`src/rtl/mul_div_pkg.sv`:
```
// Shared definitions for the sequential multiply/divide datapaths.
//   WIDTH_DEFAULT / CNT_W_DEFAULT : default operand width and counter width
//   state_t                       : IDLE / RUN / DONE control states
//   BOOTH_ADD / BOOTH_SUB         : {Q[0], q_m1} pairs that trigger add / subtract
package mul_div_pkg;

    localparam int WIDTH_DEFAULT = 32;
    localparam int CNT_W_DEFAULT = 6;

    typedef enum logic [1:0] {
        IDLE = 2'd0,
        RUN  = 2'd1,
        DONE = 2'd2
    } state_t;

    localparam logic [1:0] BOOTH_ADD = 2'b01;
    localparam logic [1:0] BOOTH_SUB = 2'b10;

endpackage

```
`src/rtl/booth_step.sv`:
```
// One radix-2 Booth step: conditional add/subtract of the sign-extended
// multiplicand into the accumulator, then arithmetic shift of {A, Q, q_m1}.
//   a, q, q_m1, m              : current accumulator, multiplier, guard bit, multiplicand
//   a_next, q_next, q_m1_next  : register values after the step
module booth_step
    import mul_div_pkg::*;
#(
    parameter int WIDTH = WIDTH_DEFAULT
) (
    input  logic [WIDTH:0]   a,
    input  logic [WIDTH-1:0] q,
    input  logic             q_m1,
    input  logic [WIDTH-1:0] m,
    output logic [WIDTH:0]   a_next,
    output logic [WIDTH-1:0] q_next,
    output logic             q_m1_next
);

    logic [WIDTH:0] m_ext;
    logic [WIDTH:0] sum;

    // One extra accumulator bit keeps A - (-2^(WIDTH-1)) representable.
    assign m_ext = {m[WIDTH-1], m};

    always_comb begin
        sum = a;
        case ({q[0], q_m1})
            BOOTH_ADD: sum = a + m_ext;
            BOOTH_SUB: sum = a - m_ext;
            default:   sum = a;
        endcase
    end

    // Arithmetic right shift of the concatenation {sum, q, q_m1}.
    assign a_next    = {sum[WIDTH], sum[WIDTH:1]};
    assign q_next    = {sum[0], q[WIDTH-1:1]};
    assign q_m1_next = q[0];

endmodule

```
`src/rtl/booth_mul_seq.sv`:
```
// Sequential signed radix-2 Booth multiplier, one Booth step per clock.
//   clock, reset_n             : rising-edge clock, asynchronous active-low reset
//   start                      : request, accepted only while busy is low
//   multiplicand, multiplier   : signed operands, sampled at the accepting edge
//   busy                       : high while an operation is in flight (RUN or DONE)
//   done                       : one-cycle pulse, product_hi/product_lo valid
//   product_hi, product_lo     : upper / lower halves of the 2*WIDTH-bit product
//
// Handshake: a request is taken on a rising edge where start=1 and busy=0;
// while busy=1 start is ignored. Exactly WIDTH edges later done rises for one
// cycle, then busy drops on the following edge. The product outputs keep the
// previous result until the edge that raises done.
module booth_mul_seq
    import mul_div_pkg::*;
#(
    parameter int WIDTH = WIDTH_DEFAULT,
    parameter int CNT_W = CNT_W_DEFAULT
) (
    input  logic             clock,
    input  logic             reset_n,
    input  logic             start,
    input  logic [WIDTH-1:0] multiplicand,
    input  logic [WIDTH-1:0] multiplier,
    output logic             busy,
    output logic             done,
    output logic [WIDTH-1:0] product_hi,
    output logic [WIDTH-1:0] product_lo
);

    localparam logic [CNT_W-1:0] LAST_STEP = CNT_W'(WIDTH - 1);

    state_t state_q;
    state_t state_d;

    logic [WIDTH:0]   a_q;
    logic [WIDTH-1:0] q_q;
    logic             q_m1_q;
    logic [WIDTH-1:0] m_q;
    logic [CNT_W-1:0] count_q;

    logic [WIDTH:0]   a_n;
    logic [WIDTH-1:0] q_n;
    logic             q_m1_n;

    logic load;
    logic step_en;
    logic last_step;

    booth_step #(
        .WIDTH(WIDTH)
    ) u_step (
        .a         (a_q),
        .q         (q_q),
        .q_m1      (q_m1_q),
        .m         (m_q),
        .a_next    (a_n),
        .q_next    (q_n),
        .q_m1_next (q_m1_n)
    );

    always_ff @(posedge clock or negedge reset_n) begin
        if (!reset_n) begin
            state_q <= IDLE;
        end else begin
            state_q <= state_d;
        end
    end

    always_comb begin
        state_d   = state_q;
        load      = 1'b0;
        step_en   = 1'b0;
        last_step = 1'b0;
        case (state_q)
            IDLE: begin
                if (start) begin
                    load    = 1'b1;
                    state_d = RUN;
                end
            end
            RUN: begin
                step_en = 1'b1;
                // count holds the number of steps already taken
                if (count_q == LAST_STEP) begin
                    last_step = 1'b1;
                    state_d   = DONE;
                end
            end
            DONE: begin
                state_d = IDLE;
            end
            default: begin
                state_d = IDLE;
            end
        endcase
    end

    always_ff @(posedge clock or negedge reset_n) begin
        if (!reset_n) begin
            a_q        <= '0;
            q_q        <= '0;
            q_m1_q     <= 1'b0;
            m_q        <= '0;
            count_q    <= '0;
            product_hi <= '0;
            product_lo <= '0;
        end else begin
            if (load) begin
                a_q     <= '0;
                q_q     <= multiplier;
                q_m1_q  <= 1'b0;
                m_q     <= multiplicand;
                count_q <= '0;
            end else if (step_en) begin
                a_q     <= a_n;
                q_q     <= q_n;
                q_m1_q  <= q_m1_n;
                count_q <= count_q + CNT_W'(1);
            end
            // Low 2*WIDTH bits of the shifted {A, Q} form the product.
            if (last_step) begin
                product_hi <= a_n[WIDTH-1:0];
                product_lo <= q_n;
            end
        end
    end

    assign busy = (state_q != IDLE);
    assign done = (state_q == DONE);

endmodule
```
`config.mk`:
```
export PLATFORM = ihp-sg13g2
export DESIGN_NAME = booth_mul_seq
export DESIGN_NICKNAME = d
export VERILOG_FILES = /design/src/rtl/mul_div_pkg.sv /design/src/rtl/booth_step.sv /design/src/rtl/booth_mul_seq.sv
export SDC_FILE = /design/constraint.sdc
export NUM_CORES = 1
export LEC_CHECK = 0
export BUFFER_PORTS_ARGS = -buffer_cell sg13g2_buf_2
export CAP_MARGIN = 20
export CORE_UTILIZATION = 45
export DETAILED_ROUTE_END_ITERATION = 8
export PLACE_DENSITY_LB_ADDON = 0.05
export SLEW_MARGIN = 20
export SYNTH_ARGS = -nofsm -noshare
export SYNTH_HDL_FRONTEND = slang
export SYNTH_SLANG_ARGS = --single-unit
export TNS_END_PERCENT = 100
```
`constraint.sdc`:
```
create_clock -name clock -period 5 [get_ports clock]
set_input_delay 0.25 -clock clock [delete_from_list [all_inputs] [get_ports clock]]
set_output_delay 0.25 -clock clock [all_outputs]
set_load 0.005 [all_outputs]
```
==> results of run 1 <==
cell families (layout without fill, tap and decap cells):
logic type / count (synthesis) / after routing
AOI/OAI and AO/OA: 354 / 354
xor gates and xnor gates: 95 / 95
buffers and inverters: 177 / 404
DFF: 169 / 169
muxes: 57 / 57
and+or+nand+nor: 571 / 571
synthesized netlist by cell type (all sizes together), types with 12 or more instances:
library cell	number	area [µm²]
o21ai	174	1580
dfrbpq	169	8280
nand2	148	1080
buf	135	1160
nor2	120	878
a21oi	91	842
xnor2	73	1060
and2	63	572
mux2	57	1030
nand3	49	445
nor3	45	430
inv	42	229
a221oi	34	494
a22oi	30	325
a21o	25	318
nor4	24	305
nand4	22	240
nor2b	22	200
xor2	22	319
or2	20	181
nand2b	16	151
and3	12	152
worst max path at each step:
stage	from	slack, ps	end
finish	m_q[1]	1400	product_hi[30]
global route	m_q[0]	1060	a_q[31]
CTS	m_q[6]	1400	product_hi[30]
detailed placement	m_q[1]	1430	a_q[30]
global placement	m_q[1]	1510	product_hi[30]
floorplan	m_q[1]	2430	a_q[30]
flip-flops by register name (all words and copies together), names as in the netlist:
name / cells
count_q: 6
product_hi: 32
state_q: 2
a_q: 32
m_q: 32
q_m1_q: 1
product_lo: 32
q_q: 32
where the power goes:
part,internal [mW],switching [mW]
clock,0.955,0.472
sequential,2.29,0.266
combinational,1.15,1.67
critical path: stages, from the launching register on:
cell,delay (ps)
dfrbpq_1,230
nor4_2,400
nand3_1,480
a221oi_1,490
nand2b_1,160
a221oi_1,80
and2_1,100
a221oi_1,160
buf_1,190
or3_1,130
nand3b_1,170
a221oi_1,360
a21o_1,150
nand4_1,120
xnor2_1,140
o21ai_1,100
repair_timing:
action / CTS / global route
gates resized for setup: 0 / 0
hold buffers: 4 / 23
endpoints found under the hold margin: 4 / 23
layer usage:
layer,share of wire (%),track usage [%],up-vias
Metal4,2.7,0,0
Metal3,48,16.9,232
Metal5,0,0,-
Metal1,-,-,5505
Metal2,49,22.5,4935
cell type report:
cell class | count | area, µm²
Fill cell | 2608 | 21600
Multi-Input combinational cell | 1077 | 11000
Sequential cell | 169 | 8280
Timing Repair Buffer | 304 | 2690
Clock buffer | 49 | 1500
Inverter | 42 | 229
Clock inverter | 9 | 49.0
per-stage QoR:
stage          power, mW  instance area (µm²)  hold slack (ps)  std cells
6_report            6.81                23800             37.4       1650
5_1_grt             7.28                23800             1.01       1650
4_1_cts             6.81                23400             1.13       1627
3_5_place_dp        5.35                21800              275       1565
3_3_place_gp        5.34                21800              272       1565
2_1_floorplan       4.73                20700              270       1423
==> impl_metrics.env, run 1 <==
export IMPL_synth_seq_cells=169
export IMPL_regToRegEndpoint="product_hi[30]"
export IMPL_clk_pin_slew_ps=30
export IMPL_boundaryPins=133
export IMPL_dieArea_um2=62200
export IMPL_ant_nets=0
export IMPL_dieWidth_um=249
export IMPL_powerDensity_nw_per_um2=287
export IMPL_syn_area_per_cell_um2=14.5
export IMPL_route_metal4_wl_mm=1.25
export IMPL_slew_violations=0
export IMPL_yosysWarnings=1
export IMPL_htree_levels=5
export IMPL_dr_pass1_iters=4
export IMPL_dpl_worst_slack_ps=1430
export IMPL_min_from="multiplicand[8]"
export IMPL_violations="fanout limit"
export IMPL_synthXorXnorAreaFrac_pct=6.67
export IMPL_drt_metal2_wl_mm=22.6
export IMPL_cts_sinks=169
export IMPL_synthSimpleGateAreaFrac_pct=24.3
export IMPL_die_h_um=249
export IMPL_post_route_min_period_ps=3600
export IMPL_min_period_over_period_pct=72.1
export IMPL_hold_class="in -> reg"
export IMPL_n_tap_cell=0
export IMPL_gp_congestion=0.532
export IMPL_grt_pass1_vias=10900
export IMPL_utilization_pct=52.4
export IMPL_clock_latency_ps=380
export IMPL_min_to="m_q[8]"
export IMPL_synth_flop_cell="dfrbpq_1"
export IMPL_area_delta_synth_final_pct=14.9
export IMPL_netlist_area_um2=20700
export IMPL_setup_ws_ps=1400
export IMPL_postCtsSetupBuffers=0
export IMPL_num_vias=10700
export IMPL_antenna_cells=0
export IMPL_synth_area_mux_share_pct=5.00
export IMPL_rr_startpoint="m_q[1]"
export IMPL_max_cap_violations=0
export IMPL_ys_types=36
export IMPL_start_util_pct=45.6
export IMPL_grtUsageTotal_pct=9.71
export IMPL_wl_metal3_mm=21.9
export IMPL_reg2reg_depth=15
export IMPL_drc=0
export IMPL_start_kind="register"
export IMPL_post_dp_hpwl_mm=35.5
export IMPL_leakage_nw=1480
export IMPL_rows=56
export IMPL_drv_fanout=1
export IMPL_cp_data_arrival_time_ps=3850
export IMPL_cts_tree="built"
export IMPL_antenna_found_initial=0
export IMPL_hold_viol=0
export IMPL_rsz0062_at_grt="no"
export IMPL_relSlewSlack_pct=76.5
export IMPL_synth_compound_area_share_pct=17.2
export IMPL_grt_max_degree=17
export IMPL_cts_root_buf="buf_8"
export IMPL_synth_seq_area_share_pct=40.0
export IMPL_whs_path_depth=3
export IMPL_drt_initial_drc_count=562
export IMPL_design_core_area_um2=45300
export IMPL_syn_num_nets=1490
export IMPL_fmax_ghz=0.278
export IMPL_via_per_inst=6.47
export IMPL_crit_path_end_kind="register"
export IMPL_finClkSkew_ps=17.6
export IMPL_status="finished with violations"
export IMPL_r2r_slack_ps=1400
export IMPL_final_cell_mix="o21ai_1 (174), dfrbpq_1 (169), nand2_1 (147)"
export IMPL_layout_drive_gt1_share_pct=11.9
export IMPL_final_nets=1710
export IMPL_vdd_drop_max_v=0.00883
export IMPL_wl_per_cell_um=27.8
export IMPL_tns_ps=0
export IMPL_wl_mm=45.8
export IMPL_synth_comb_area_leader="simple AND/OR/NAND/NOR gates"
export IMPL_port_buffers=132
export IMPL_clk_path_buf_depth=3
export IMPL_path_class="reg -> reg"
export IMPL_final_common_cell="o21ai_1"
export IMPL_required_ps=5240
export IMPL_tightest_slew_ps=589
export IMPL_grt_overflow=0
export IMPL_cts_made_buffers=49
export IMPL_worst_path_max_fanout=8
export IMPL_synth_cells=1423
export IMPL_grt_pass1_wl_mm=71.9
export IMPL_setup_viol=0
Power figures use the tool's default switching activity.
==> run 2, diff against run 1 <==
- clock period: 5 -> 3 ns (I/O delays scaled with it)
==> impl_metrics.env, run 2 (same netlist as run 1, synthesis figures left out) <==
export IMPL_required_ps=3250
export IMPL_drt_initial_drc_count=536
export IMPL_boundaryPins=133
export IMPL_dieArea_um2=62200
export IMPL_drv_fanout=1
export IMPL_cp_data_arrival_time_ps=3070
export IMPL_cp_top_family="simple AND/OR/NAND/NOR gates"
export IMPL_p_switching_mw=4.14
export IMPL_final_nets=1826
export IMPL_r2r_slack_ps=180
export IMPL_grt_pass1_wl_mm=73.3
export IMPL_whs_ps=26.3
export IMPL_cts_root_buf="buf_8"
export IMPL_final_cell_mix="buf_1 (193), o21ai_1 (174), dfrbpq_1 (168)"
export IMPL_design_core_area_um2=45300
export IMPL_finalNonFillerCells=1766
export IMPL_critPathSlowestCell="or4_1"
export IMPL_relSlewSlack_pct=85.9
export IMPL_grtUsageTotal_pct=9.89
export IMPL_cts_sinks=169
export IMPL_clk_pin_slew_ps=30
export IMPL_antenna_found_initial=0
export IMPL_wl_mm=47.6
export IMPL_comb_power_share_pct=43.2
export IMPL_grt_pass1_vias=11100
export IMPL_post_dp_hpwl_mm=36.2
export IMPL_clk_path_buf_depth=3
export IMPL_num_vias=11000
export IMPL_path_cells="nor4_2, buf_4, buf_2, a221oi_1, or4_1, o21ai_1, a21oi_1, or3_1, a221oi_1, buf_2, buf_1, o21ai_1, buf_2, nand4_1, and4_1, nand2_1, a21oi_1, and3_1, nor4_1"
export IMPL_finClkSkew_ps=9.23
export IMPL_internal_power_mw=7.56
export IMPL_post_route_min_period_ps=2820
export IMPL_min_period_over_period_pct=94.1
export IMPL_die_h_um=249
export IMPL_cp_depth=19
export IMPL_htree_levels=5
export IMPL_reg2reg_depth=19
export IMPL_via_per_inst=6.25
export IMPL_gp_congestion=0.534
export IMPL_cts_made_buffers=49
export IMPL_start_util_pct=45.6
export IMPL_cp_buffers_inverters=5
export IMPL_hold_viol=0
export IMPL_port_buffers=132
export IMPL_start_kind="register"
export IMPL_dp_cells=1620
export IMPL_p_total_mw=11.7
export IMPL_vdd_drop_max_v=0.0173
export IMPL_cts_tree="built"
export IMPL_slew_violations=0
export IMPL_critPathMaxStageDelay_ps=280
export IMPL_dr_pass1_iters=4
export IMPL_n_tap_cell=0
export IMPL_p_clk_share_pct=20.4
export IMPL_crit_path_end_kind="register"
export IMPL_layout_drive_gt1_share_pct=13.4
export IMPL_grt_overflow=0
export IMPL_pwr_share_seq_pct=36.4
export IMPL_drc=0
export IMPL_hold_class="in -> async"
export IMPL_cpMostUsedCell="buf_2"
export IMPL_powerDensity_nw_per_um2=467
export IMPL_status="finished with violations"
export IMPL_final_common_cell="buf_1"
export IMPL_setup_viol=0
export IMPL_grt_max_degree=17
export IMPL_path_class="reg -> reg"
export IMPL_ant_nets=0
export IMPL_worst_path_max_fanout=7
export IMPL_max_cap_violations=0
export IMPL_clock_latency_ps=370
export IMPL_area_delta_synth_final_pct=21.2
export IMPL_leakage_nw=1420
export IMPL_fmax_ghz=0.354
export IMPL_dieWidth_um=249
export IMPL_antenna_cells=0
export IMPL_rows=56
export IMPL_wl_per_cell_um=26.9
export IMPL_tightest_slew_ps=353
export IMPL_violations="fanout limit"
export IMPL_sw_frac_of_total_pct=35.4
run 2: timing repair:
action,4_1_cts,5_1_grt
resized for setup,1,16
setup buffers,0,25
endpoints found under the hold margin,63,0
pin swaps,0,17
hold buffers,63,0
endpoints found under the setup margin,3,29
run 2: power by group through the flow:
stage          Clock [mW]  Combinational [mW]  Sequential (mW)
3_3_place_gp            0                4.78             4.27
4_1_cts              2.43                4.89             4.26
6_report             2.39                5.06             4.25
2_1_floorplan           0                3.90             3.98
3_5_place_dp            0                4.80             4.28
5_1_grt              2.53                5.59             4.32
run 2: stage by stage:
stage          TNS, ps  utilization, %  setup slack, ps  instance area [µm²]
2_1_floorplan        0               -              433                20700
3_3_place_gp         0            49.0             9.17                22200
3_5_place_dp         0            49.0             1.05                22200
4_1_cts              0            54.7             10.7                24800
5_1_grt           -127            55.3            -45.0                25100
6_report             0            55.3              178                25100
run 2: final cells by class:
cell class | instances | area, µm²
Fill cell | 2563 | 20300
Multi-Input combinational cell | 1077 | 11000
Clock inverter | 9 | 49.0
Clock buffer | 49 | 1500
Sequential cell | 169 | 8280
Timing Repair Buffer | 420 | 3960
Inverter | 42 | 229
run 2: path summary, 6_finish.rpt:
| kind | startpoint | endpoint |
|---|---|---|
| max | m_q[0] | product_hi[26] |
| min | reset_n | product_lo[15] |
| max reg2reg | m_q[0] | product_hi[26] |
| min reg2reg | product_hi[9] | product_hi[9] |
| max in group asynchronous | reset_n | m_q[10] |
| min in group clock | multiplier[0] | q_q[0] |
run 2: per-layer routing:
metal	track usage [%]	wire length, µm	up-vias
Metal1	-	-	5732
Metal2	22.4	23100	5077
Metal3	17.4	23200	235
Metal4	0.0978	1310	0
Metal5	0	0	-
run 2: worst reg2reg max path: stages, from the launching register on:
cell,delay (ps)
dfrbpq_1,230
nor4_2,230
buf_4,160
buf_2,100
a221oi_1,90
or4_1,280
o21ai_1,130
a21oi_1,90
or3_1,160
a221oi_1,100
buf_2,130
buf_1,140
o21ai_1,80
buf_2,110
nand4_1,60
and4_1,190
nand2_1,60
a21oi_1,170
and3_1,160
nor4_1,40
==> run 3, diff against run 2 <==
- SYNTH_HIERARCHICAL: default -> 1
==> impl_metrics.env, run 3 <==
export IMPL_status="finished with violations"
export IMPL_violations="fanout limit, setup timing"
export IMPL_setup_viol=17
export IMPL_syn_area_per_cell_um2=15.8
export IMPL_largest_register_ffs=33
export IMPL_worst_path_max_fanout=4
export IMPL_dp_cells=1484
export IMPL_final_area_um2=24200
export IMPL_regMostFlops="a_q"
export IMPL_crit_path_end_kind="register"
export IMPL_num_vias=9456
export IMPL_path_class="reg -> reg"
export IMPL_port_buffers=132
export IMPL_grt_overflow=0
export IMPL_clock_latency_ps=380
export IMPL_drc=0
export IMPL_post_route_min_period_ps=3320
export IMPL_die_h_um=241
export IMPL_critPathMaxStageDelay_ps=210
export IMPL_grt_pass1_wl_mm=62.8
export IMPL_placed_area_um2=21200
export IMPL_ant_nets=0
export IMPL_setup_ws_ps=-315
export IMPL_required_ps=3260
export IMPL_grt_pass1_vias=9976
export IMPL_cp_data_arrival_time_ps=3570
export IMPL_dieArea_um2=58100
export IMPL_cts_made_buffers=49
export IMPL_synth_flop_cell="dfrbpq_1"
export IMPL_n_tap_cell=0
export IMPL_min_period_over_period_pct=111
export IMPL_leakage_nw=1280
export IMPL_relSlewSlack_pct=85.9
export IMPL_wl_mm=39.5
export IMPL_syn_num_nets=1274
export IMPL_htree_levels=5
export IMPL_layout_drive_gt1_share_pct=15.4
export IMPL_p_total_mw=12.3
export IMPL_yosysTopAreaCellShare_pct=43.6
export IMPL_tightest_slew_ps=354
export IMPL_finClkSkew_ps=7.34
export IMPL_cp_top_family="simple AND/OR/NAND/NOR gates"
export IMPL_vdd_drop_max_v=0.0133
export IMPL_cp_buffers_inverters=6
export IMPL_final_cell_mix="buf_1 (278), dfrbpq_1 (165), buf_2 (158)"
export IMPL_synth_seq_cells=170
export IMPL_start_util_pct=45.6
export IMPL_yosys_top_cells_count="dfrbpq_1 (170), o21ai_1 (141), buf_1 (103), mux2_1 (100), inv_1 (99)"
export IMPL_cts_root_buf="buf_8"
export IMPL_cpMostUsedCell="nor4_2"
export IMPL_synth_area_top_cells="dfrbpq_1 (44%), mux2_1 (9.5%), o21ai_1 (6.7%), xnor2_1 (5.6%), buf_1 (3.9%)"
export IMPL_post_dp_hpwl_mm=29.8
export IMPL_rows=54
export IMPL_dr_pass1_iters=5
export IMPL_yosysWarnings=4
export IMPL_via_per_inst=5.75
export IMPL_powerDensity_nw_per_um2=509
export IMPL_drv_fanout=1
export IMPL_area_delta_synth_final_pct=26.5
export IMPL_dieWidth_um=241
export IMPL_slew_violations=0
export IMPL_synth_seq_area_share_pct=43.6
export IMPL_whs_ps=80.0
export IMPL_finalNonFillerCells=1645
export IMPL_netlist_area_um2=19100
export IMPL_fmax_ghz=0.302
export IMPL_wl_per_cell_um=24.0
export IMPL_synth_most_common_cell="dfrbpq_1"
export IMPL_hold_viol=0
export IMPL_gp_congestion=0.531
export IMPL_final_common_cell="buf_1"
export IMPL_drt_initial_drc_count=377
export IMPL_clk_path_buf_depth=3
export IMPL_ys_types=35
export IMPL_cts_tree="built"
export IMPL_design_core_area_um2=41900
export IMPL_final_nets=1704
export IMPL_boundaryPins=133
export IMPL_hold_class="in -> reg"
export IMPL_grtUsageTotal_pct=9.02
export IMPL_grt_max_degree=17
export IMPL_critPathSlowestCell="or4_1"
export IMPL_antenna_found_initial=0
export IMPL_utilization_pct=57.7
export IMPL_antenna_cells=0
export IMPL_start_kind="register"
export IMPL_synth_cells=1207
export IMPL_clk_pin_slew_ps=30
export IMPL_rsz0062_at_grt="yes"
export IMPL_cts_sinks=170
export IMPL_max_cap_violations=0
export IMPL_synth_top_area_cell="dfrbpq_1"
-- run 3: cells by family (layout without fill, tap and decap cells) --
| group | after synthesis | after routing | share of synthesized area (%) |
|---|---|---|---|
| and+or+nand+nor | 344 | 344 | 16.3 |
| DFF | 170 | 170 | 43.6 |
| buffers and inverters | 226 | 664 | 9.23 |
| xor gates and xnor gates | 100 | 100 | 7.59 |
| AOI/OAI and AO/OA | 267 | 267 | 13.8 |
| muxes | 100 | 100 | 9.49 |
-- run 3: power by group --
group,internal [mW],switching (mW)
Combinational,2.63,3.00
Clock,1.59,0.779
Sequential,3.90,0.420
-- run 3: worst paths after layout --
path	start	end	slack, ps	cells after the start
min in group asynchronous	reset_n	q_q[8]	400	2
max reg2reg	m_q[6]	product_hi[30]	-320	26
max	m_q[6]	product_hi[30]	-320	26
min reg2reg	count_q[1]	count_q[1]	300	2
min	start	count_q[2]	80	3
max in group asynchronous	reset_n	m_q[10]	1780	6
-- run 3: per-stage QoR --
stage | TNS (ps) | setup slack (ps)
2_1_floorplan | -195 | -66.8
3_3_place_gp | -1790 | -210
3_5_place_dp | -2550 | -298
4_1_cts | -3100 | -253
5_1_grt | -9800 | -587
6_report | -3250 | -315
-- run 3: area by class of cell --
cell class	instances	area [µm²]
Clock inverter	10	54.4
Multi-Input combinational cell	811	9140
Timing Repair Buffer	506	4600
Sequential cell	170	8340
Inverter	99	543
Fill cell	2283	17700
Clock buffer	49	1500
-- run 3: worst register-to-register path: cells and delay by family, from the launching register on --
family / cells / stage delay (ps)
compound gates: 8 / 880
buf+inv: 6 / 600
mux: 2 / 310
flops: 1 / 190
simple gates: 10 / 1210
-- run 3: layer usage --
metal / part of all wire (%) / global-route usage, % / vias up / wire length [µm]
Metal4: 1.3 / 0 / 2 / 503
Metal2: 51 / 21.0 / 4255 / 20200
Metal1: - / - / 5085 / -
Metal5: 0.010 / 0 / - / 4
Metal3: 48 / 15.6 / 114 / 18800
-- run 3: repair_timing --
item	CTS	global route
pin swaps	27	29
endpoints found under the setup margin	16	31
hold buffers	65	0
resized for setup	11	18
cloned	0	0
setup buffers	29	15
endpoints found under the hold margin	68	0
